### config.mk
export PLATFORM = ihp-sg13g2
export DESIGN_NAME = rr_arb2x1_flat
export DESIGN_NICKNAME = d
export VERILOG_FILES = /design/src/rtl/rr_arb2x1_if.sv /design/src/rtl/rr_arb2x1.sv /design/src/flat_wrapper.sv
export SDC_FILE = /design/constraint.sdc
export NUM_CORES = 1
export LEC_CHECK = 0
export BUFFER_PORTS_ARGS = -buffer_cell sg13g2_buf_2
export CORE_AREA = 20 20 83 86
export DETAILED_ROUTE_END_ITERATION = 8
export DIE_AREA = 0 0 103 106
export PLACE_DENSITY = 0.68
export SLEW_MARGIN = 10
export SYNTH_ARGS = -nofsm -noshare
export SYNTH_HDL_FRONTEND = slang
export SYNTH_SLANG_ARGS = --single-unit
### constraint.sdc
create_clock -name clk -period 0.8 [get_ports clk]
set_input_delay 0.12 -clock clk [delete_from_list [all_inputs] [get_ports clk]]
set_output_delay 0.12 -clock clk [all_outputs]
set_load 0.005 [all_outputs]
### src/rtl/rr_arb2x1_if.sv
// Handshake bundle for the 2:1 round-robin packet arbiter: two source streams,
// the arbitrated output stream and the downstream mux select.
interface rr_arb2x1_if #(
    parameter int WIDTH = 8
);
    logic             a_valid;
    logic [WIDTH-1:0] a_data;
    logic             a_last;
    logic             a_ready;
    logic             b_valid;
    logic [WIDTH-1:0] b_data;
    logic             b_last;
    logic             b_ready;
    logic             s;
    logic             o_valid;
    logic [WIDTH-1:0] o_data;
    logic             o_last;
    logic             o_src;
    logic             o_ready;

    // Master drives the sources and downstream ready; slave is the arbiter.
    modport master (
        output a_valid, a_data, a_last, b_valid, b_data, b_last, o_ready,
        input  a_ready, b_ready, s, o_valid, o_data, o_last, o_src
    );

    modport slave (
        input  a_valid, a_data, a_last, b_valid, b_data, b_last, o_ready,
        output a_ready, b_ready, s, o_valid, o_data, o_last, o_src
    );
endinterface

### src/rtl/rr_arb2x1.sv
// Two-input round-robin packet arbiter with a registered output stage.
// A winning source holds the grant until its last beat has been transferred.
module rr_arb2x1 #(
    parameter int WIDTH = 8
) (
    input  logic        clk,
    input  logic        rst_n,
    rr_arb2x1_if.slave  bus
);

    localparam logic [1:0] IDLE   = 2'd0;
    localparam logic [1:0] LOCK_A = 2'd1;
    localparam logic [1:0] LOCK_B = 2'd2;

    logic [1:0]       state_q, state_d;
    logic             ptr_q, ptr_d;
    logic             o_valid_q, o_valid_d;
    logic [WIDTH-1:0] o_data_q, o_data_d;
    logic             o_last_q, o_last_d;
    logic             o_src_q, o_src_d;

    logic             grant;
    logic             load;
    logic             a_rdy;
    logic             b_rdy;
    logic             xfer;
    logic [WIDTH-1:0] beat_data;
    logic             beat_last;

    // ptr names the previous winner, so on a tie the other source is granted.
    always_comb begin
        grant = ptr_q;
        case (state_q)
            LOCK_A: grant = 1'b0;
            LOCK_B: grant = 1'b1;
            default: begin
                if (bus.a_valid && bus.b_valid) begin
                    grant = ~ptr_q;
                end else if (bus.a_valid) begin
                    grant = 1'b0;
                end else if (bus.b_valid) begin
                    grant = 1'b1;
                end else begin
                    grant = ptr_q;
                end
            end
        endcase
    end

    assign load      = !o_valid_q || bus.o_ready;
    assign a_rdy     = load && !grant && bus.a_valid;
    assign b_rdy     = load &&  grant && bus.b_valid;
    assign xfer      = a_rdy || b_rdy;
    assign beat_data = grant ? bus.b_data : bus.a_data;
    assign beat_last = grant ? bus.b_last : bus.a_last;

    always_comb begin
        state_d   = state_q;
        ptr_d     = ptr_q;
        o_valid_d = o_valid_q;
        o_data_d  = o_data_q;
        o_last_d  = o_last_q;
        o_src_d   = o_src_q;

        if (xfer) begin
            ptr_d = grant;
            if (beat_last) begin
                state_d = IDLE;
            end else begin
                state_d = grant ? LOCK_B : LOCK_A;
            end
        end

        // A non-granted load cycle empties the output register.
        if (load) begin
            o_valid_d = xfer;
            if (xfer) begin
                o_data_d = beat_data;
                o_last_d = beat_last;
                o_src_d  = grant;
            end
        end
    end

    always_ff @(posedge clk) begin
        if (!rst_n) begin
            state_q   <= IDLE;
            ptr_q     <= 1'b1;
            o_valid_q <= 1'b0;
            o_data_q  <= '0;
            o_last_q  <= 1'b0;
            o_src_q   <= 1'b0;
        end else begin
            state_q   <= state_d;
            ptr_q     <= ptr_d;
            o_valid_q <= o_valid_d;
            o_data_q  <= o_data_d;
            o_last_q  <= o_last_d;
            o_src_q   <= o_src_d;
        end
    end

    assign bus.a_ready = a_rdy;
    assign bus.b_ready = b_rdy;
    assign bus.s       = grant;
    assign bus.o_valid = o_valid_q;
    assign bus.o_data  = o_data_q;
    assign bus.o_last  = o_last_q;
    assign bus.o_src   = o_src_q;

endmodule

### src/flat_wrapper.sv
// flat-port wrapper written by rule: the top's interface ports become plain ports
module rr_arb2x1_flat 
#(
    parameter int WIDTH = 8
)
  (clk, rst_n, bus_a_valid, bus_a_data, bus_a_last, bus_b_valid, bus_b_data, bus_b_last, bus_o_ready, bus_a_ready, bus_b_ready, bus_s, bus_o_valid, bus_o_data, bus_o_last, bus_o_src);
  rr_arb2x1_if #(.WIDTH(WIDTH)) bus_i ();
  input  logic clk;
  input  logic rst_n;
  input wire logic [$bits(bus_i.a_valid)-1:0] bus_a_valid;
  input wire logic [$bits(bus_i.a_data)-1:0] bus_a_data;
  input wire logic [$bits(bus_i.a_last)-1:0] bus_a_last;
  input wire logic [$bits(bus_i.b_valid)-1:0] bus_b_valid;
  input wire logic [$bits(bus_i.b_data)-1:0] bus_b_data;
  input wire logic [$bits(bus_i.b_last)-1:0] bus_b_last;
  input wire logic [$bits(bus_i.o_ready)-1:0] bus_o_ready;
  output wire logic [$bits(bus_i.a_ready)-1:0] bus_a_ready;
  output wire logic [$bits(bus_i.b_ready)-1:0] bus_b_ready;
  output wire logic [$bits(bus_i.s)-1:0] bus_s;
  output wire logic [$bits(bus_i.o_valid)-1:0] bus_o_valid;
  output wire logic [$bits(bus_i.o_data)-1:0] bus_o_data;
  output wire logic [$bits(bus_i.o_last)-1:0] bus_o_last;
  output wire logic [$bits(bus_i.o_src)-1:0] bus_o_src;
  assign bus_i.a_valid = bus_a_valid;
  assign bus_i.a_data = bus_a_data;
  assign bus_i.a_last = bus_a_last;
  assign bus_i.b_valid = bus_b_valid;
  assign bus_i.b_data = bus_b_data;
  assign bus_i.b_last = bus_b_last;
  assign bus_i.o_ready = bus_o_ready;
  assign bus_a_ready = bus_i.a_ready;
  assign bus_b_ready = bus_i.b_ready;
  assign bus_s = bus_i.s;
  assign bus_o_valid = bus_i.o_valid;
  assign bus_o_data = bus_i.o_data;
  assign bus_o_last = bus_i.o_last;
  assign bus_o_src = bus_i.o_src;
  rr_arb2x1 #(.WIDTH(WIDTH)) u_core (.clk(clk), .rst_n(rst_n), .bus(bus_i));
endmodule
# ---- Word level (Yosys, flattened, before mapping)
# Index checks and enable logic that the tools add are counted.
dict set report totals {
  reg_bits 14
  output_inout_bits 14
  word_cells 27
}
dict set report classes {
  n_eq_ne 2
  muxes 8
  bitwise 1
  reduce_logical 10
}
# cell count
set op_table {}
lappend op_table {{8-bit two-way mux} 1}
lappend op_table {{1-bit logical AND} 5}
lappend op_table {{1-bit two-way mux} 4}
lappend op_table {{2-bit two-way mux} 2}
lappend op_table {{2-bit by 1-bit == test with 1-bit output (second input constant)} 1}
lappend op_table {{2-bit == test (second input constant)} 1}
lappend op_table {{1-bit zero test} 2}
lappend op_table {{1-bit logical OR} 2}
lappend op_table {{1-bit one-hot mux with 2 select lines} 1}
lappend op_table {{2-bit AND reduction} 1}
lappend op_table {{1-bit inverter} 1}

# ---- Longest topological paths before layout
# Gate-level depths: netlist (run 1).
dict set report logic_depth {
  ltp_word 9
  depth_mapped 7
  mapped_depth_nobuf 6
}

# ---- Worst setup path after synthesis (run 1)
# OpenSTA, ideal clock, no wires.
dict set report synth_timing {
  kind {register -> register}
  start {reg u_core.ptr_q}
  end {reg u_core.o_data_q[2], in the netlist u_core.bus.o_data[2]}
  setup_ns 0.122
  t_arrival_ns 0.746
  path_slack_ns -0.068
  stages_incl_launch_ff 8
  cell_sequence {dfrbpq_1 -> nand2b_2 -> nand3_1 -> a21oi_2 -> inv_2 -> buf_8 -> a21oi_2 -> a21oi_1}
}
dict set report synth_via {
  elab_chain_len 9
  word_cells_on_any_way 13
  cone_classes {mux: 5; bitwise: 1; reduce/logical: 7}
}
# item line
set synth_rtl {}
lappend synth_rtl {{start, declared} rr_arb2x1.sv:16} ;# logic ptr_q, ptr_d;
lappend synth_rtl {{start signal, assigned} rr_arb2x1.sv:95} ;# ptr_q <= ptr_d;
lappend synth_rtl {{1-bit two-way mux} rr_arb2x1.sv:41} ;# end else if (bus.b_valid) begin
lappend synth_rtl {{1-bit two-way mux} rr_arb2x1.sv:39} ;# end else if (bus.a_valid) begin
lappend synth_rtl {{1-bit two-way mux (*)} rr_arb2x1.sv:37} ;# if (bus.a_valid && bus.b_valid) begin
lappend synth_rtl {{1-bit one-hot mux with 2 select lines (*)} rr_arb2x1.sv:33} ;# case (state_q)
lappend synth_rtl {{net bus_s} flat_wrapper.sv:19} ;# output wire logic [$bits(bus_i.s)-1:0] bus_s;
lappend synth_rtl {{1-bit zero test} rr_arb2x1.sv:51} ;# assign a_rdy = load && !grant && bus.a_valid;
lappend synth_rtl {{1-bit logical AND (2 in a row)} rr_arb2x1.sv:51}
lappend synth_rtl {{1-bit logical OR} rr_arb2x1.sv:53} ;# assign xfer = a_rdy || b_rdy;
lappend synth_rtl {{2-bit AND reduction (no line)} --}
lappend synth_rtl {{end signal, assigned} rr_arb2x1.sv:97} ;# o_data_q <= o_data_d;
lappend synth_rtl {{end, declared} rr_arb2x1.sv:18} ;# logic [WIDTH-1:0] o_data_q, o_data_d;
# The timed path passes the listed nets; every way through them passes the cells marked *.
# A chain may end at the register's enable or synchronous reset.

# ---- Final worst setup path (run 1)
dict set report layout_timing {
  start {reg u_core.ptr_q}
  end {out bus_a_ready}
}
dict set report layout_via {
  elab_chain_len 7
  word_cells_on_any_way 8
  cone_classes {mux: 4; bitwise: 1; reduce/logical: 3}
}
# item line
set layout_rtl {}
lappend layout_rtl {{1-bit two-way mux} rr_arb2x1.sv:41}
lappend layout_rtl {{1-bit two-way mux} rr_arb2x1.sv:39}
lappend layout_rtl {{1-bit two-way mux (*)} rr_arb2x1.sv:37}
lappend layout_rtl {{1-bit one-hot mux with 2 select lines (*)} rr_arb2x1.sv:33}
lappend layout_rtl {{1-bit zero test (*)} rr_arb2x1.sv:51}
lappend layout_rtl {{1-bit logical AND (*) (2 in a row)} rr_arb2x1.sv:51}
lappend layout_rtl {{end, declared} flat_wrapper.sv:17} ;# output wire logic [$bits(bus_i.a_ready)-1:0] bus_a_ready;
# Mark *: on every way between the ends. The rest lies on a longest branch, timed or not.

==> flow_summary.ini, run 1 <==
[run_status]
outcome = finished with violations
violations = negative setup slack

[sta]
rsz0062_at_grt = true
finalCritPeriodShare = 1.30
fin_tns_setup_ns = -2.90
holdWs_ns = 0.0961
slew_viol_final = 0
finalSetupViolCount = 17
fmax_ghz = 0.960
setup_slack_ns = -0.242
drv_fanout = 0
slew-limit-headroom = 0.940
tightest_slew_ns = 0.150
clock_skew_ns = 0.00760
fin_crit_ns = 1.04
hold_viol_final = 0

[detailed_routing]
vias_per_cell = 4.95
final_antenna_net_count = 0
drc = 0
drtPass1Iterations = 4
via_count = 852
drt_iter0_drc = 34
wl_per_cell_um = 22.0
wl_um = 3780

[global_routing]
track_usage = 0.0486
grt_pass1_wl_um = 5590
antenna_found_initial = 0
grt_max_degree = 9
grt.overflow.total = 0
grt_pass1_vias = 866

[die]
core_area_um2 = 3770
start_util = 0.381
core.rowCount = 16
fp.dieW_um = 103
ios = 37
taps = 0
die_area_um2 = 10900
die_height_um = 106

[yosys]
yosysSeqAreaShare = 0.477
yosysTopAreaCell = dfrbpq_1
yosysUniqueCellTypes = 20
avgSynthCellArea_um2 = 16.0
yosysWarnings = 1
synth_seq_cells = 14
synth_top_area_share = 0.477
synth_area_leaders = dfrbpq_1 (48%), a21oi_1 (11%), a21oi_2 (9.1%)
syn_area_um2 = 1440
synth_cells = 90

[critical_path]
cpMostUsedCell = buf_2
cp_num_buf_inv = 3
cp_top_family = buffers and inverters
critPathSlowestCell = dfrbpq_2
crit_fanout = 3
cpPeakStageDelay_ns = 0.21
cp-start-kind = register
path_class = reg2out
crit_required_ns = 0.68
worstPathArrival_ns = 0.92
end_kind = output pin
crit_chain = nand2b_2 > buf_2 > a21oi_2 > nor3_2 > buf_1 > buf_2

[cts]
postCtsHoldBufs = 0
numCtsBuffers = 3
cts-root-buf = buf_2
cts_max_level = 1
clkSinkCount = 14
clk_pin_slew_ns = 0.08
tritoncts = done
clock_path_buffers = 2
clock_latency_ns = 0.18

[finish]
layout_commonest_cell = buf_2
fillCellCount = 214
seqCellArea_um2 = 691
mostFrequentLayoutCells = buf_2 (41), buf_1 (23), a21oi_2 (21)
nets = 196
multiInputGateArea_um2 = 751
diodes = 0
drive_gt1_frac = 0.535
syn_to_final_growth_pct = 64.3
fin_util = 0.625
design_area_um2 = 2360
finalNonFillerCells = 172

[placed_design]
pre_cts_slack_ns = -0.159
dp_hpwl_um = 2790
port_buffers = 36
dp_cells = 154
gp_congestion = 0.552
postPlaceCellArea_um2 = 1980

[power_and_ir_drop]
powerDensity_nw_per_um2 = 806
p_total_mw = 1.90
power.leakage_nw = 106
irDropWorstVdd_mv = 8.35

[run]
drv_cap = 0

[min_path]
hp-class = in2reg
-- layout make-up --
class                   instances  area share
inverters                       4      0.0123
flip-flops and latches         14       0.293
repair buffers                 70       0.319
multi-input cells              66       0.318
clock buffers                   4      0.0146
tie cells                      14      0.0430
-- cells in the mapped netlist --
cell type	count
a21oi_1	17
nor2b_1	1
or2_1	1
nand3_1	1
nand2_1	13
a21oi_2	9
tiehi	1
nor2_1	2
buf_8	3
nand3b_1	2
buf_2	1
nor3_1	1
nand2b_1	5
inv_1	3
nand2b_2	1
and2_1	1
dfrbpq_1	14
inv_2	1
buf_1	1
o21ai_1	12
-- path summary, 6_finish.rpt --
path	to	from	cells after the start	slack, ns
setup / recovery	bus_a_ready	u_core.ptr_q	6	-0.24
hold reg to reg	u_core.bus.o_src	u_core.bus.o_src	2	0.33
setup reg to reg	u_core.state_q[0]	u_core.ptr_q	7	-0.19
hold / removal	u_core.bus.o_data[5]	bus_a_data[5]	3	0.1
-- state kept, by name (all words and copies together), names as in the netlist --
signal              count
u_core.state_q          2
u_core.bus.o_src        1
u_core.bus.o_last       1
u_core.ptr_q            1
u_core.bus.o_data       8
u_core.bus.o_valid      1
-- logic make-up (layout without fill, tap and decap cells) --
kind of cell | count (synthesis) | after routing | synth area share
AO/OA/AOI/OAI | 38 | 38 | 0.274
buffers and inverters | 9 | 78 | 0.0770
flip-flops | 14 | 14 | 0.477
other | 1 | 14 | 0.00505
AND/OR/NAND/NOR | 28 | 28 | 0.167
-- power by group --
part / switching, mW / internal (mW)
registers: 0.0290 / 1.04
clock network: 0.139 / 0.0894
logic: 0.275 / 0.333
total: 0.443 / 1.46
-- repair_timing --
item	CTS	global route
pin swaps	11	16
resized for setup	30	14
gates cloned	0	0
setup buffers	12	5
endpoints found under the setup margin	17	17
-- metal layers --
layer   global-route usage  routed length, um
Metal2               0.129               2040
Metal3              0.0737               1680
Metal4                   0                 63
Metal5                   0                  0
-- worst reg2reg max path, stage delays in order, from the launching register on --
cell and delay [ns]:
dfrbpq_2 0.21, nand2b_2 0.10, nand3_1 0.10, a21oi_2 0.11, buf_2 0.12, buf_8 0.08
nand3b_1 0.08, a21oi_1 0.07
(Power assumes the default switching activity.)
==> run 2, diff against run 1 <==
--- a/config.mk
+++ b/config.mk
@@ -6,9 +6,10 @@
 export NUM_CORES = 1
 export LEC_CHECK = 0
 export BUFFER_PORTS_ARGS = -buffer_cell sg13g2_buf_2
-export CORE_AREA = 20 20 83 86
+export CAP_MARGIN = 15
+export CORE_AREA = 24 24 87 90
 export DETAILED_ROUTE_END_ITERATION = 8
-export DIE_AREA = 0 0 103 106
+export DIE_AREA = 0 0 111 114
 export PLACE_DENSITY = 0.68
 export SLEW_MARGIN = 10
 export SYNTH_ARGS = -nofsm -noshare
==> run 2 against run 1 <==
  * Total power fell by 0.95%
  * Combinational power is 3% lower
  * The flow still finishes with violations (negative setup slack)
  * Worst hold slack got worse by 0.0010 ns
  * Fmax down 4.0%
  * Global-route usage shrank 0.50 points
  * Utilization shrank 2.0 points
  * Clock power hardly changed
  * Final cell count stayed put
==> flow_summary.ini, run 2 (synthesized netlist as in run 1, its figures left out) <==
[run_status]
outcome = finished with violations
violations = negative setup slack

[global_routing]
antenna_found_initial = 0
grt-busiest-layer = Metal2
grt_pass1_wl_um = 5860
grt_use_metal4 = 0
grt.overflow.total = 0
grt_max_degree = 9
grt_use_metal2 = 0.113
grt_pass1_vias = 885
track_usage = 0.0436
metal3_usage = 0.0673

[finish]
nets = 196
mostFrequentLayoutCells = buf_2 (45), buf_1 (20), a21oi_2 (19)
diodes = 0
fin_util = 0.605
design_area_um2 = 2300
largest_reg_flops = 8
syn_to_final_growth_pct = 60.2
drive_gt1_frac = 0.535
layout_commonest_cell = buf_2

[placed_design]
gp_congestion = 0.527
dp_hpwl_um = 2980
postPlaceCellArea_um2 = 1980
pre_cts_slack_ns = -0.132
port_buffers = 36

[detailed_routing]
vias_per_cell = 4.97
wl_per_cell_um = 22.6
final_antenna_net_count = 0
drtPass1Iterations = 3
drc = 0
wl_um = 3890
via_count = 855
drt_iter0_drc = 39

[critical_path]
cp-start-kind = register
r2r_setup_slack_ns = -0.23
crit_fanout = 3
r2r-end = u_core.bus.o_data[5]
path_class = reg2out
cp_num_buf_inv = 4
startpoint = u_core.ptr_q
reg2reg_depth = 9
crit_chain = nand2b_2 > nand3_1 > a21oi_2 > inv_2 > buf_4 > buf_8 > buf_2
cpPeakStageDelay_ns = 0.21
end_kind = output pin
critPathSlowestCell = dfrbpq_2
cp_top_family = buffers and inverters
worstPathArrival_ns = 0.97
cp.depth = 7
crit_required_ns = 0.68
rr_startpoint = u_core.ptr_q
crit_path_end = bus_s

[sta]
drv_fanout = 0
finalSetupViolCount = 17
fin_crit_ns = 1.09
clock_skew_ns = 0.00841
slew-limit-headroom = 0.943
slew_viol_final = 0
setup_slack_ns = -0.285
finalCritPeriodShare = 1.36
rsz0062_at_grt = true
holdWs_ns = 0.0951
hold_viol_final = 0
fmax_ghz = 0.922
tightest_slew_ns = 0.143

[die]
core_area_um2 = 3800
fp.dieW_um = 111
ios = 37
die_area_um2 = 12700
die_height_um = 114
taps = 0
core.rowCount = 16
start_util = 0.378

[power_and_ir_drop]
switching_share = 0.233
powerDensity_nw_per_um2 = 818
power_switching_mw = 0.439
power_frac_seq = 0.565
p_total_mw = 1.88
power_frac_comb = 0.313
pwr-share-clk = 0.122
irDropWorstVdd_mv = 10.1
p_int_mw = 1.44
power.leakage_nw = 109

[cts]
postCtsHoldBufs = 0
clk_pin_slew_ns = 0.08
numCtsBuffers = 3
tritoncts = done
cts-root-buf = buf_2
clkSinkCount = 14
cts_max_level = 1
clock_latency_ns = 0.18
clock_path_buffers = 2

[min_path]
hp-class = in2reg

[run]
drv_cap = 0
[run 2: cell types whose count changed in the layout (fill, tap and decap cells not counted), moves of 2 or more]
cell | before | now
a21oi_1 | 5 | 7
a21oi_2 | 21 | 19
buf_1 | 23 | 20
buf_2 | 41 | 45
[run 2: worst min path at each step]
stage | from | to | cells past startpoint
6_report | bus_a_data[0] | u_core.bus.o_data[0] | 3
5_1_grt | bus_a_data[3] | u_core.bus.o_data[3] | 3
4_1_cts | bus_a_data[3] | u_core.bus.o_data[3] | 3
3_5_place_dp | bus_a_data[0] | u_core.bus.o_data[0] | 3
3_3_place_gp | bus_a_data[0] | u_core.bus.o_data[0] | 3
2_1_floorplan | bus_a_data[0] | u_core.bus.o_data[0] | 2
[run 2: power groups by stage]
stage          clock (mW)  combinational (mW)  sequential, mW
2_1_floorplan           0               0.229            1.08
3_3_place_gp            0               0.400            1.08
3_5_place_dp            0               0.409            1.08
4_1_cts             0.241               0.520            1.06
5_1_grt             0.269               0.640            1.07
6_report            0.229               0.589            1.06
[run 2: tightest hold or removal path, stage by stage]
cell	delay, ns
buf_2	0.06
nand2_2	0.03
a21oi_1	0.05
[run 2: cell type report]
type / instances / area [um^2]
repair buffers: 70 / 713
inverters: 4 / 25.4
clock buffers: 4 / 34.5
tie cells: 14 / 102
flip-flops and latches: 14 / 691
fillers: 222 / 1500
multi-input cells: 66 / 737
[run 2: through the flow]
stage	TNS, ns	std cells
6_report	-3.34	172
4_1_cts	-3.12	168
3_3_place_gp	-1.35	158
3_5_place_dp	-1.77	158
2_1_floorplan	-0.293	103
5_1_grt	-4.53	172
[run 2: per-layer routing]
layer	routed length, um	part of all wire
Metal3	1770	0.45
Metal2	2070	0.53
Metal5	0	0
Metal4	52	0.013
[run 2: timing repair]
action	in CTS	in global routing
setup buffers	11	6
pin swaps	21	4
gates resized for setup	31	11
hold endpoints to repair	0	0
setup endpoints to repair	17	17
==> run 3, diff against run 2 <==
--- a/config.mk
+++ b/config.mk
@@ -11,6 +11,7 @@
 export DETAILED_ROUTE_END_ITERATION = 8
 export DIE_AREA = 0 0 111 114
 export PLACE_DENSITY = 0.68
+export SETUP_SLACK_MARGIN = 0.4
 export SLEW_MARGIN = 10
 export SYNTH_ARGS = -nofsm -noshare
 export SYNTH_HDL_FRONTEND = slang
==> run 3 against run 2 <==
  * Non-clock buffer count rose by 4
  * Via count rose by 2.1%
  * Utilization fell by 2.3 points
  * Highest routed layer unchanged
  * Largest power group unchanged
  * Fmax rose by 2.0%
  * The flow still finishes with violations (negative setup slack)
==> flow_summary.ini, run 3 (synthesized netlist as in run 1, its figures left out) <==
[finish]
drive_gt1_frac = 0.415
seqCellArea_um2 = 695
syn_to_final_growth_pct = 54.2
fillCellCount = 214
finalNonFillerCells = 176
layout_commonest_cell = buf_2
nets = 200
design_area_um2 = 2220
diodes = 0
multiInputGateArea_um2 = 670
largest_reg_flops = 8
mostFrequentLayoutCells = buf_2 (44), buf_1 (28), tiehi (14)

[power_and_ir_drop]
powerDensity_nw_per_um2 = 819
power.leakage_nw = 115
irDropWorstVdd_mv = 9.84
p_total_mw = 1.81

[die]
core_area_um2 = 3800
ios = 37
fp.dieW_um = 111
die_area_um2 = 12700
taps = 0
start_util = 0.378
die_height_um = 114
core.rowCount = 16

[cts]
clock_path_buffers = 2
clock_latency_ns = 0.18
clk_pin_slew_ns = 0.09
cts-root-buf = buf_2
tritoncts = done
clkSinkCount = 14
numCtsBuffers = 3
cts_max_level = 1

[run_status]
violations = negative setup slack
outcome = finished with violations

[global_routing]
track_usage = 0.0428
grt_pass1_wl_um = 5950
grt.overflow.total = 0
grt_max_degree = 9
antenna_found_initial = 0
grt_pass1_vias = 920

[sta]
rsz0062_at_grt = true
fin_crit_ns = 1.06
clock_skew_ns = 0.0102
drv_fanout = 0
tightest_slew_ns = 0.148
finalSetupViolCount = 17
slew_viol_final = 0
fmax_ghz = 0.940
setup_slack_ns = -0.264
slew-limit-headroom = 0.941
finalCritPeriodShare = 1.33
hold_viol_final = 0

[run]
drv_cap = 0

[detailed_routing]
via_count = 873
wl_um = 3810
final_antenna_net_count = 0
drc = 0
vias_per_cell = 4.96
drt_iter0_drc = 67
wl_per_cell_um = 21.6
drtPass1Iterations = 4

[critical_path]
cp.depth = 10
cpMostUsedCell = buf_1
cp_num_buf_inv = 5
r2r_setup_slack_ns = -0.26
cpPeakStageDelay_ns = 0.21
crit_chain = nand2b_2 > a21oi_2 > a21oi_2 > inv_2 > buf_1 > buf_1 > buf_1 > buf_1 > nand3b_1 > a21oi_1
critPathSlowestCell = dfrbpq_2
crit_required_ns = 0.85
r2r-end = u_core.state_q[1]
rr_startpoint = u_core.ptr_q
crit_fanout = 4
startpoint = u_core.ptr_q
crit_path_end = u_core.state_q[1]
cp-start-kind = register
end_kind = register
reg2reg_depth = 10
cp_top_family = buffers and inverters
path_class = reg2reg
worstPathArrival_ns = 1.12

[placed_design]
dp_hpwl_um = 2970
gp_congestion = 0.540
dp_cells = 152
postPlaceCellArea_um2 = 1950
port_buffers = 36

[min_path]
hp-class = in2reg
run 3: cell types whose count changed in the layout (fill, tap and decap cells not counted):
cell and delta:
dfrbpq_1 -2, inv_2 -1, or2_1 +1, dfrbpq_2 +2
buf_2 -1, buf_8 -3, inv_1 +1, a21oi_2 -6
or2_2 -1, buf_1 +8, a21oi_1 +6, nand2_1 +9
nand2_2 -9
run 3: per-stage QoR:
stage	hold WS, ns	utilization	TNS, ns	setup WS (ns)
2_1_floorplan	0.222	-	-0.293	-0.0316
3_3_place_gp	0.290	0.513	-1.12	-0.107
3_5_place_dp	0.295	0.513	-1.43	-0.127
4_1_cts	0.0907	0.561	-3.09	-0.286
5_1_grt	0.0828	0.583	-4.74	-0.365
6_report	0.0925	0.583	-3.30	-0.264
run 3: final cells by class:
| type | instances | share of cell area |
|---|---|---|
| Multi-Input combinational cell | 66 | 0.302 |
| Inverter | 4 | 0.0106 |
| Tie cell | 14 | 0.0459 |
| Sequential cell | 14 | 0.314 |
| Timing Repair Buffer | 74 | 0.312 |
| Clock buffer | 4 | 0.0156 |
run 3: what timing repair did:
item,in CTS,in global routing
setup buffers,15,5
setup endpoints to repair,28,28
hold buffers,0,0
resized for setup,10,8
pin swaps,7,4
run 3: worst min path at each step:
| stage | slack [ns] | end | from | cells past startpoint |
|---|---|---|---|---|
| global placement | 0.29 | u_core.bus.o_data[1] | bus_a_data[1] | 3 |
| floorplan | 0.22 | u_core.bus.o_data[0] | bus_a_data[0] | 2 |
| CTS | 0.09 | u_core.ptr_q | rst_n | 2 |
| detailed placement | 0.30 | u_core.ptr_q | rst_n | 2 |
| global route | 0.08 | u_core.bus.o_data[4] | bus_a_data[4] | 3 |
| finish | 0.09 | u_core.ptr_q | rst_n | 2 |
run 3: where the power goes:
part / internal, mW / total [mW] / switching [mW]
sequential: 1.04 / 1.07 / 0.0269
clock: 0.0896 / 0.233 / 0.143
combinational: 0.274 / 0.516 / 0.242
run 3: per-layer routing:
layer   vias to the layer above  track usage  wire length [um]
Metal1                      475            -                 -
Metal2                      383        0.106              1940
Metal3                       15       0.0693              1800
Metal4                        0     0.000771                64
Metal5                        -            0                 0
